--- src/rtl/bf_bus_ctrl.sv ---
// bf_bus_ctrl: serialises BF CPU memory/IO requests into byte phases on an 8-bit rdy/ack bus.
// Optional feature: define BF_BUS_ADDR_CACHE_EN to skip the ADDR phases when the data address repeats.
module bf_bus_ctrl #(
  parameter int SYNC_STAGES = 2
) (
  input  logic        clk,
  input  logic        rst_n,
  input  logic [23:0] addr,
  input  logic [7:0]  data_in,
  output logic [7:0]  data_out,
  input  logic        mreq,
  input  logic [2:0]  mtype,
  output logic        mdone,
  input  logic        ack,
  output logic        rdy,
  output logic [1:0]  bus_ctrl,
  input  logic [7:0]  bus_in,
  output logic [7:0]  bus_out
);

  localparam logic [2:0] S_IDLE  = 3'd0;
  localparam logic [2:0] S_CMD   = 3'd1;
  localparam logic [2:0] S_ADDR0 = 3'd2;
  localparam logic [2:0] S_ADDR1 = 3'd3;
  localparam logic [2:0] S_ADDR2 = 3'd4;
  localparam logic [2:0] S_XFER  = 3'd5;
  localparam logic [2:0] S_DONE  = 3'd6;

  localparam logic [1:0] CTRL_CMD   = 2'b00;
  localparam logic [1:0] CTRL_ADDR  = 2'b01;
  localparam logic [1:0] CTRL_WRITE = 2'b10;
  localparam logic [1:0] CTRL_READ  = 2'b11;

  localparam logic [2:0] T_PROGN = 3'd0;
  localparam logic [2:0] T_PROGP = 3'd1;
  localparam logic [2:0] T_RDATA = 3'd2;
  localparam logic [2:0] T_WDATA = 3'd3;
  localparam logic [2:0] T_RCHAR = 3'd4;
  localparam logic [2:0] T_WCHAR = 3'd5;

  logic [2:0]             state;
  logic                   armed;
  logic [2:0]             type_q;
  logic [23:0]            addr_q;
  logic [7:0]             wdata_q;
  logic [SYNC_STAGES-1:0] ack_sync;
  logic                   ack_s;
  logic                   addr_hit;
  logic                   has_addr;
  logic                   is_read;
  logic                   is_write;
  logic [1:0]             xfer_ctrl;
  logic [7:0]             xfer_out;

  assign ack_s     = ack_sync[SYNC_STAGES-1];
  assign has_addr  = (type_q == T_RDATA) || (type_q == T_WDATA);
  assign is_write  = (type_q == T_WDATA) || (type_q == T_WCHAR);
  assign is_read   = (type_q == T_PROGN) || (type_q == T_PROGP) ||
                     (type_q == T_RDATA) || (type_q == T_RCHAR);
  assign xfer_ctrl = is_write ? CTRL_WRITE : CTRL_READ;
  assign xfer_out  = is_write ? wdata_q : 8'h00;

  always_ff @(posedge clk or negedge rst_n) begin
    if (!rst_n) ack_sync <= '0;
    else        ack_sync <= {ack_sync[SYNC_STAGES-2:0], ack};
  end

`ifdef BF_BUS_ADDR_CACHE_EN
  logic [23:0] last_addr;
  logic        addr_valid;

  // The cache is only refreshed once the last ADDR byte has been fully handshaken.
  always_ff @(posedge clk or negedge rst_n) begin
    if (!rst_n) begin
      last_addr  <= '0;
      addr_valid <= 1'b0;
    end else if (state == S_ADDR2 && !rdy && !ack_s) begin
      last_addr  <= addr_q;
      addr_valid <= 1'b1;
    end
  end

  assign addr_hit = addr_valid && (addr_q == last_addr);
`else
  assign addr_hit = 1'b0;
`endif

  // rdy doubles as the handshake sub-phase: high waits for ack rise, low waits for ack fall.
  always_ff @(posedge clk or negedge rst_n) begin
    if (!rst_n) begin
      state    <= S_IDLE;
      armed    <= 1'b1;
      type_q   <= '0;
      addr_q   <= '0;
      wdata_q  <= '0;
      rdy      <= 1'b0;
      mdone    <= 1'b0;
      bus_ctrl <= CTRL_CMD;
      bus_out  <= '0;
      data_out <= '0;
    end else begin
      mdone <= 1'b0;
      if (!mreq) armed <= 1'b1;
      case (state)
        S_IDLE: begin
          if (mreq && armed && !ack_s) begin
            type_q   <= mtype;
            addr_q   <= addr;
            wdata_q  <= data_in;
            bus_out  <= {5'b0, mtype};
            bus_ctrl <= CTRL_CMD;
            rdy      <= 1'b1;
            state    <= S_CMD;
          end
        end
        S_DONE: state <= S_IDLE;
        default: begin
          if (rdy) begin
            if (ack_s) begin
              rdy <= 1'b0;
              if (bus_ctrl == CTRL_READ) data_out <= bus_in;
            end
          end else if (!ack_s) begin
            case (state)
              S_CMD: begin
                if (has_addr && !addr_hit) begin
                  bus_out  <= addr_q[7:0];
                  bus_ctrl <= CTRL_ADDR;
                  rdy      <= 1'b1;
                  state    <= S_ADDR0;
                end else if (is_read || is_write) begin
                  bus_out  <= xfer_out;
                  bus_ctrl <= xfer_ctrl;
                  rdy      <= 1'b1;
                  state    <= S_XFER;
                end else begin
                  mdone <= 1'b1;
                  armed <= 1'b0;
                  state <= S_DONE;
                end
              end
              S_ADDR0: begin
                bus_out  <= addr_q[15:8];
                bus_ctrl <= CTRL_ADDR;
                rdy      <= 1'b1;
                state    <= S_ADDR1;
              end
              S_ADDR1: begin
                bus_out  <= addr_q[23:16];
                bus_ctrl <= CTRL_ADDR;
                rdy      <= 1'b1;
                state    <= S_ADDR2;
              end
              S_ADDR2: begin
                bus_out  <= xfer_out;
                bus_ctrl <= xfer_ctrl;
                rdy      <= 1'b1;
                state    <= S_XFER;
              end
              S_XFER: begin
                mdone <= 1'b1;
                armed <= 1'b0;
                state <= S_DONE;
              end
              default: state <= S_IDLE;
            endcase
          end
        end
      endcase
    end
  end

endmodule

--- config.mk ---
export PLATFORM = asap7
export DESIGN_NAME = bf_bus_ctrl
export DESIGN_NICKNAME = d
export VERILOG_FILES = /design/src/rtl/bf_bus_ctrl.sv
export SDC_FILE = /design/constraint.sdc
export NUM_CORES = 1
export LEC_CHECK = 0
export BUFFER_PORTS_ARGS = -buffer_cell BUFx4_ASAP7_75t_R
export CAP_MARGIN = 20
export CORE_MARGIN = 2
export CORE_UTILIZATION = 37
export CORNER = WC
export CTS_BUF_LIST = BUFx8_ASAP7_75t_R
export DETAILED_ROUTE_END_ITERATION = 12
export GPL_ROUTABILITY_DRIVEN = 0
export GPL_TIMING_DRIVEN = 0
export PLACE_DENSITY = 0.57
export REMOVE_ABC_BUFFERS = 1
export SLEW_MARGIN = 20
export SYNTH_ARGS = -nofsm -noshare
export SYNTH_HDL_FRONTEND = slang
export SYNTH_SLANG_ARGS = --single-unit
--- constraint.sdc ---
# times in ps, capacitances in fF
create_clock -name clk -period 400 [get_ports clk]
set_input_delay 60 -clock clk [delete_from_list [all_inputs] [get_ports clk]]
set_output_delay 60 -clock clk [all_outputs]
set_load 1 [all_outputs]
==> results of run 1 <==
[per-stage QoR]
stage | instances | area (um2)
6_report | 548 | 62.14
5_1_grt | 548 | 62.14
4_1_cts | 547 | 62.04
3_5_place_dp | 497 | 56.64
3_3_place_gp | 493 | 55.91
2_1_floorplan | 347 | 46.85
[path summary, 6_finish.rpt]
| check | from | endpoint | slack [ps] | cells past startpoint |
|---|---|---|---|---|
| max | state[2] | data_out[3] | -21 | 7 |
| min | mreq | armed | 6 | 2 |
| max reg2reg | state[2] | data_out[3] | -21 | 7 |
| min reg2reg | ack_sync[0] | ack_sync[1] | 66 | 1 |
| max in group asynchronous | rst_n | armed | 260 | 1 |
| min in group asynchronous | rst_n | wdata_q[5] | 34 | 1 |
[state kept, by name, summed over array words and instances, names as in the netlist]
register and count:
bus_out 8, bus_ctrl 2, ack_sync 2, data_out 8, wdata_q 8, type_q 3
state 3, rdy 1, mdone 1, addr_q 24, armed 1
[area by class of cell]
type	count	area, um2
sequential	61	23.12
inverter	29	1.356
multi-input combinational	196	20.15
timing repair buffer	105	10.41
fill	667	58.00
tap	80	2.333
clock buffer	10	1.750
tie	61	2.668
clock inverter	6	0.3499
[kinds of logic after synthesis]
kind of cell	after synthesis	share of synthesized area [%]
other	1	0.09419
flip-flops	61	49.80
AO/OA/AOI/OAI	97	22.98
XOR/XNOR	1	0.3454
buffers and inverters	51	7.535
AND/OR/NAND/NOR	98	19.25
[layout by cell type (no fill, tap or decap), drive strengths merged]
cell type,instances
OR4,3
OAI21,4
OA222,6
AND4,1
AND2,11
AOI21,1
DFFASRHQN,61
AOI211,3
XNOR2,1
OR5,1
NOR2,49
TIEHI,61
OA21,19
AO32,4
BUF,115
AO21,45
OA22,3
NAND3,1
NAND2,15
INV,35
OAI22,6
AO22,1
AND5,1
OR3,10
AO221,5
AND3,2
OR2,4
[layer usage]
metal	part of all wire (%)	vias up	GRT usage (%)
M2	40	1812	12.23
M3	44	163	9.831
M1	-	1297	-
M6	0	0	0
M5	5.3	0	2.434
M7	0	-	0
M4	10	50	2.783
[where the power goes]
group	internal (uW)	switching (uW)	leakage (uW)	total [uW]
clock	69.2	52.1	0.0372	121
sequential	237	53.4	0.146	291
combinational	242	186	0.438	428
total	548	291	0.621	840
[repair_timing]
item,4_1_cts,5_1_grt
hold buffers,1,0
setup buffers,32,1
endpoints found under the hold margin,1,0
gates resized for setup,17,1
setup endpoints to repair,59,34
cloned,1,0
pin swaps,6,3
[worst register-to-register path, delay by kind of cell, from the launching register on]
family,cells,stage delay [ps]
DFF,1,95
buffers and inverters,2,85
and+or+nand+nor,3,139
AOI/OAI and AO/OA,2,74
==> impl_metrics.toml, run 1 <==
[logic_synthesis]
syn_area_um2 = 46.44
syn_area_per_cell_um2 = 0.1503
netlist.area_leader.share_pct = 49.80
ys_warn_count = 1
ys_top_cells_by_area = "DFFASRHQNx1, NOR2x1, AO21x1"
synth_top_area_cell = "DFFASRHQNx1"
synth_cell_type_count = 34
synth_flop_cell = "DFFASRHQNx1"
ys_seq_area_share_pct = 49.80
async_flop_share_pct = 100.0
synth_common_cells = "DFFASRHQNx1, NOR2x1, AO21x1"
yosysMostFrequentCell = "DFFASRHQNx1"
ys_ff_latch = 61
synthCells = 309

[status]
outcome = "finished with violations"
violations = "negative setup slack"

[sta]
drv_slew = 0
fin_hold_ws_ps = 6.339
clock_skew_ps = 3.702
fmax_mhz = 2375
period_minus_slack_ps = 421.1
slew-limit-headroom_pct = 29.45
worstMarginPinSlew_ps = 225.8
fin_crit_sh_pct = 105.3
setup_slack_ps = -21.11
tns_ps = -310.7
rsz0062_at_grt = "yes"
finalHoldViolations = 0
setup_violations = 35

[routing]
drt-total-wl_mm = 1.027
route.m4.wl_um = 105
dr_wl_m3_um = 456
ant_nets = 0
vias_per_cell = 6.062
drt-m2-wl_um = 411
avgRoutedWirePerCell_um = 1.874
drt-pass1-iter-count = 3
drc = 0
drtIter0Drc = 86
via_count = 3322

[final_layout]
finalCoreUtilization_pct = 51.72
n_antenna_cell = 0
layout-area-overhead-vs-synth_pct = 33.82
nNetsFinal = 510
layout-drive-gt1-share_pct = 37.82

[floorplanning]
initial_utilization_pct = 38.65
core_area_um2 = 120.1
die-area_um2 = 231.1
die_height_um = 15.20
die_w_um = 15.20
row_count = 40
io_pins = 67

[grt]
track_usage_pct = 5.504
gr-total-overflow = 0
grt_max_degree = 62
grt_first_pass_wirelength_mm = 1.605
grt_pass1_vias = 3098

[worst_setup_path]
cp.required_ps = 444
crit_path_end_kind = "flop"
critPathBufInv = 2
slowest_delay_ps = 95
arrival_ps = 466
startpoint_type = "flop"
cpMostUsedCell = "OA21x2"
cp_max_fo = 8
slowest_stage = "DFFASRHQNx1"
worstSetupPathType = "reg2reg"
path_delay_family = "simple AND/OR/NAND/NOR gates"
cp_cell_sequence = "BUFx3 -> AND2x4 -> OA21x2 -> OR5x2 -> BUFx6f -> NAND2x1 -> OA21x2"

[clock_tree]
clock_sinks = 61
clock_latency_ps = 74
h-tree-depth = 3
cts-root-buf = "BUFx8"
cts_buffers = 9
cts_tree = "done"
clkTransAtPathRegs_ps = 21
max-clock-path-buffers = 2

[pwr]
power_density_mw_per_mm2 = 13520
worst_ir_drop_vdd_mv = 6.277
power_uw = 840.1
p_leak_uw = 0.6208

[place]
pre_cts_slack_ps = -178.6
dpl.hpwl_um = 729
port_buffers = 66

[worst_hold_path]
hp-class = "in2reg"

[job]
drv_cap = 0
No activity file was read; power rests on OpenSTA's default activity.
==> run 2, diff against run 1 <==
--- a/config.mk
+++ b/config.mk
@@ -7,14 +7,15 @@
 export LEC_CHECK = 0
 export BUFFER_PORTS_ARGS = -buffer_cell BUFx4_ASAP7_75t_R
 export CAP_MARGIN = 20
+export CORE_ASPECT_RATIO = 1.75
 export CORE_MARGIN = 2
-export CORE_UTILIZATION = 37
+export CORE_UTILIZATION = 52
 export CORNER = WC
 export CTS_BUF_LIST = BUFx8_ASAP7_75t_R
 export DETAILED_ROUTE_END_ITERATION = 12
 export GPL_ROUTABILITY_DRIVEN = 0
 export GPL_TIMING_DRIVEN = 0
-export PLACE_DENSITY = 0.57
+export PLACE_DENSITY = 0.75
 export REMOVE_ABC_BUFFERS = 1
 export SLEW_MARGIN = 20
 export SYNTH_ARGS = -nofsm -noshare
==> impl_metrics.toml, run 2 (same netlist as run 1, synthesis figures left out) <==
[worst_setup_path]
r2r_cells = 7
path_delay_family = "simple AND/OR/NAND/NOR gates"
critPathBufInv = 2
ff2ff_setup_slack_ps = -31
worstSetupPathType = "reg2reg"
slowest_stage = "DFFASRHQNx1"
cp_cell_sequence = "BUFx3 -> AND2x4 -> OA21x2 -> OR5x2 -> BUFx6f -> NAND2x1 -> OA21x2"
arrival_ps = 475
cp.required_ps = 444
slowest_delay_ps = 108
crit_path_end_kind = "flop"
startpoint_type = "flop"
r2r_end = "data_out[1]"
cpMostUsedCell = "OA21x2"
cp_max_fo = 8
r2r-start = "state[1]"

[job]
drv_cap = 0

[final_layout]
fin_area_um2 = 63.77
layout-drive-gt1-share_pct = 38.74
multiInputGateArea_um2 = 20.18
fin_cells = 565
nNetsFinal = 517
mostFrequentLayoutCells = "BUFx4, DFFASRHQNx1, TIEHIx1, NOR2x1, AO21x1"
mostFrequentLayoutCell = "BUFx4"
layout-area-overhead-vs-synth_pct = 37.33
n_antenna_cell = 0
regArea_um2 = 23.12
nFillCells = 419
largest_reg_flops = 24
regMostFlops = "addr_q"

[sta]
clock_skew_ps = 4.312
fmax_mhz = 2319
drv_slew = 0
finalHoldViolations = 0
fin_crit_sh_pct = 107.8
setup_violations = 37
period_minus_slack_ps = 431.3
slew-limit-headroom_pct = 32.33
worstMarginPinSlew_ps = 216.6
setup_slack_ps = -31.28
rsz0062_at_grt = "yes"

[floorplanning]
initial_utilization_pct = 54.03
io_pins = 67
die-area_um2 = 183.9
core_area_um2 = 85.95
die_height_um = 16.50
row_count = 45
die_w_um = 11.14

[pwr]
power_density_mw_per_mm2 = 13470
worst_ir_drop_vdd_mv = 3.240
p_leak_uw = 0.6611

[status]
violations = "negative setup slack"
outcome = "finished with violations"

[grt]
track_usage_pct = 7.026
grt_pass1_vias = 3258
grt_first_pass_wirelength_mm = 1.629
grt_max_degree = 62
gr-total-overflow = 0

[clock_tree]
cts-root-buf = "BUFx8"
clock_latency_ps = 75
clkTransAtPathRegs_ps = 22
h-tree-depth = 3
clock_sinks = 61
cts_tree = "done"
max-clock-path-buffers = 2
cts_buffers = 9

[routing]
ant_nets = 0
drt-total-wl_mm = 1.048
route.m4.wl_um = 80
avgRoutedWirePerCell_um = 1.855
drt-pass1-iter-count = 2
top_layer = "M5"
vias_per_cell = 6.076
drc = 0
dr_wl_m3_um = 543
drtIter0Drc = 88
via_count = 3433
drt-m2-wl_um = 362

[place]
dp.cells = 507
dpl.hpwl_um = 729
port_buffers = 66
placed_area_um2 = 57.11

[worst_hold_path]
holdPathEnd = "armed"
hp-start = "mreq"
hp-class = "in2reg"
whs_path_depth = 2
run 2: cell count changes in the layout (fill, tap and decap cells not counted), sizes merged:
cell,before,now
BUF,115,123
INV,35,34
run 2: routing by layer:
metal | track usage [%] | vias to the layer above
M7 | 0 | -
M5 | 3.154 | 0
M2 | 13.41 | 1899
M6 | 0 | 0
M3 | 14.94 | 185
M1 | - | 1311
M4 | 2.668 | 38
run 2: worst register-to-register path: cells and delay by family, from the launching register on:
kind	cells	stage delay (ps)
AOI/OAI and AO/OA	2	73
buffers and inverters	2	84
DFF	1	108
and+or+nand+nor	3	135
run 2: final cells by class:
class                   instances  area share (%)
tie cells                      61           4.184
multi-input cells             196           31.64
clock buffers                  11           3.018
well taps                      90           4.115
flip-flops and latches         61           36.26
clock inverters                 5          0.4801
repair buffers                112           18.11
inverters                      29           2.195
run 2: what timing repair did:
action	in CTS	in global routing
setup endpoints to repair	59	31
pin swaps	9	7
setup buffers	38	3
hold buffers	1	0
endpoints found under the hold margin	1	0
resized for setup	29	5
gates cloned	2	0
run 2: how the worst max path moves through the flow:
stage                     slack (ps)     start          end  cells past startpoint
after floorplan                 -155  state[0]   addr_q[19]                      3
after global placement          -237  state[0]    addr_q[5]                      4
after detailed placement        -229  state[0]    addr_q[5]                      8
after CTS                        -26  state[1]  data_out[1]                      7
after global routing             -40  state[1]  data_out[5]                      7
final                            -31  state[1]  data_out[1]                      7
run 2: stage by stage:
stage | setup slack, ps | power [uW] | hold WS [ps] | setup TNS, ps | util, %
final | -31.28 | 859.2 | 7.521 | -735.5 | 74.20
after global routing | -40.00 | 888.5 | 4.403 | -1098 | 74.20
after CTS | -25.57 | 854.9 | 5.053 | -252.3 | 74.01
after detailed placement | -229.3 | 671.9 | 68.35 | -8066 | 66.45
after global placement | -237.2 | 662.7 | 68.06 | -10949 | 65.39
after floorplan | -155.5 | 580.1 | 17.16 | -6834 | -
run 2: power breakdown:
| part | switching (uW) | internal (uW) |
|---|---|---|
| Sequential | 54.6 | 237 |
| Combinational | 190 | 250 |
| Clock | 51.9 | 75.4 |
| Total | 296 | 562 |
==> run 3, diff against run 2 <==
--- a/config.mk
+++ b/config.mk
@@ -7,15 +7,17 @@
 export LEC_CHECK = 0
 export BUFFER_PORTS_ARGS = -buffer_cell BUFx4_ASAP7_75t_R
 export CAP_MARGIN = 20
+export CELL_PAD_IN_SITES_DETAIL_PLACEMENT = 0
+export CELL_PAD_IN_SITES_GLOBAL_PLACEMENT = 1
 export CORE_ASPECT_RATIO = 1.75
 export CORE_MARGIN = 2
-export CORE_UTILIZATION = 52
+export CORE_UTILIZATION = 42
 export CORNER = WC
 export CTS_BUF_LIST = BUFx8_ASAP7_75t_R
 export DETAILED_ROUTE_END_ITERATION = 12
 export GPL_ROUTABILITY_DRIVEN = 0
 export GPL_TIMING_DRIVEN = 0
-export PLACE_DENSITY = 0.75
+export PLACE_DENSITY = 0.76
 export REMOVE_ABC_BUFFERS = 1
 export SLEW_MARGIN = 20
 export SYNTH_ARGS = -nofsm -noshare
==> impl_metrics.toml, run 3 (same netlist as run 1, synthesis figures left out) <==
[sta]
setup_violations = 18
slew-limit-headroom_pct = 30.36
drv_slew = 0
worstMarginPinSlew_ps = 222.8
rsz0062_at_grt = "yes"
fmax_mhz = 2330
tns_ps = -413.1
fin_crit_sh_pct = 107.3
setup_slack_ps = -29.12
finalHoldViolations = 0
clock_skew_ps = 3.806
period_minus_slack_ps = 429.1

[final_layout]
fin_area_um2 = 63.03
layout-drive-gt1-share_pct = 38.12
n_antenna_cell = 0
mostFrequentLayoutCell = "BUFx4"
fin_cells = 567
layout-area-overhead-vs-synth_pct = 35.73
largest_reg_flops = 24
nNetsFinal = 510
nFillCells = 573
mostFrequentLayoutCells = "BUFx4, DFFASRHQNx1, TIEHIx1, NOR2x1, AO21x1"
regMostFlops = "addr_q"

[grt]
grt_pass1_vias = 3131
grt_max_degree = 62
gr-total-overflow = 0
grt_first_pass_wirelength_mm = 1.596
track_usage_pct = 5.867

[clock_tree]
clock_sinks = 61
clkTransAtPathRegs_ps = 21
clock_latency_ps = 74
max-clock-path-buffers = 2
cts_tree = "done"
h-tree-depth = 3
cts_buffers = 9
cts-root-buf = "BUFx8"

[worst_hold_path]
hp-class = "in2reg"
hp-start = "mreq"

[routing]
ant_nets = 0
vias_per_cell = 5.829
drt-pass1-iter-count = 4
via_count = 3305
avgRoutedWirePerCell_um = 1.764
drc = 0
drt-total-wl_mm = 1.000
drtIter0Drc = 88

[place]
dp.cells = 517
placed_area_um2 = 57.28
dpl.hpwl_um = 751.2
port_buffers = 66

[floorplanning]
die-area_um2 = 214.0
core_area_um2 = 106.4
die_height_um = 17.91
io_pins = 67
row_count = 50
die_w_um = 11.95
initial_utilization_pct = 43.63

[worst_setup_path]
crit_path_end_kind = "flop"
setup.worst_path.start = "state[2]"
arrival_ps = 469
cp.required_ps = 440
r2r-start = "state[2]"
cp_max_fo = 8
worstSetupPathType = "reg2reg"
startpoint_type = "flop"

[pwr]
seqPwrFrac_pct = 34.7
p_clk_share_pct = 13.6
power_uw = 846.2
switchingPower_uw = 294.0
p_sw_share_pct = 34.75
power_density_mw_per_mm2 = 13430
combPwrFrac_pct = 51.8
worst_ir_drop_vdd_mv = 3.208
internal_power_uw = 551.6
p_leak_uw = 0.6253

[status]
outcome = "finished with violations"
violations = "negative setup slack"

[job]
drv_cap = 0
-- run 3: layer usage --
layer  wire, um  GRT usage [%]
M2          368          12.05
M3          507          11.75
M4           73          2.183
M5           49          2.722
M6            0              0
M7            0              0
-- run 3: worst max-delay path, cell delays in order (launching register included) --
cell and delay [ps]:
DFFASRHQNx1 102, BUFx2 42, BUFx3 31, BUFx3 35, NAND2x2 23, AO32x2 67
NOR2x2 37, BUFx3 37, OAI22x1 18
-- run 3: stage by stage --
step	setup slack [ps]	hold WS [ps]	utilization [%]
global route	-36.50	4.283	59.22
detailed placement	-250.1	69.01	53.82
floorplan	-155.5	17.16	-
global placement	-244.4	68.30	53.08
finish	-29.12	6.935	59.22
CTS	-25.83	5.421	58.25
-- run 3: cell type report --
class,count,area (um2),area share (%)
tie,61,2.668,4.233
multi-input combinational,196,20.34,32.27
inverter,29,1.371,2.174
clock buffer,9,1.575,2.498
clock inverter,6,0.3791,0.6014
sequential,61,23.12,36.69
tap,100,2.916,4.626
timing repair buffer,105,10.66,16.91
-- run 3: worst paths after layout --
path,end,slack (ps),cells past startpoint
min in group asynchronous,ack_sync[0],26,1
hold reg to reg,ack_sync[1],69,1
setup reg to reg,bus_out[7],-29,8
setup / recovery,bus_out[7],-29,8
max in group asynchronous,armed,281,1
hold / removal,armed,7,2
-- run 3: power by group through the flow --
stage / Combinational, uW / Clock [uW] / Sequential (uW)
after detailed placement: 358 / 0 / 314
after floorplan: 279 / 0 / 301
after global routing: 460 / 122 / 299
after global placement: 353 / 0 / 313
final: 438 / 115 / 293
after CTS: 413 / 116 / 293
-- run 3: what timing repair did --
action,in CTS,in global routing
endpoints found under the hold margin,1,0
gates resized for setup,22,11
cloned,1,0
pin swaps,8,4
setup buffers,24,11
endpoints found under the setup margin,59,28
hold buffers,1,0
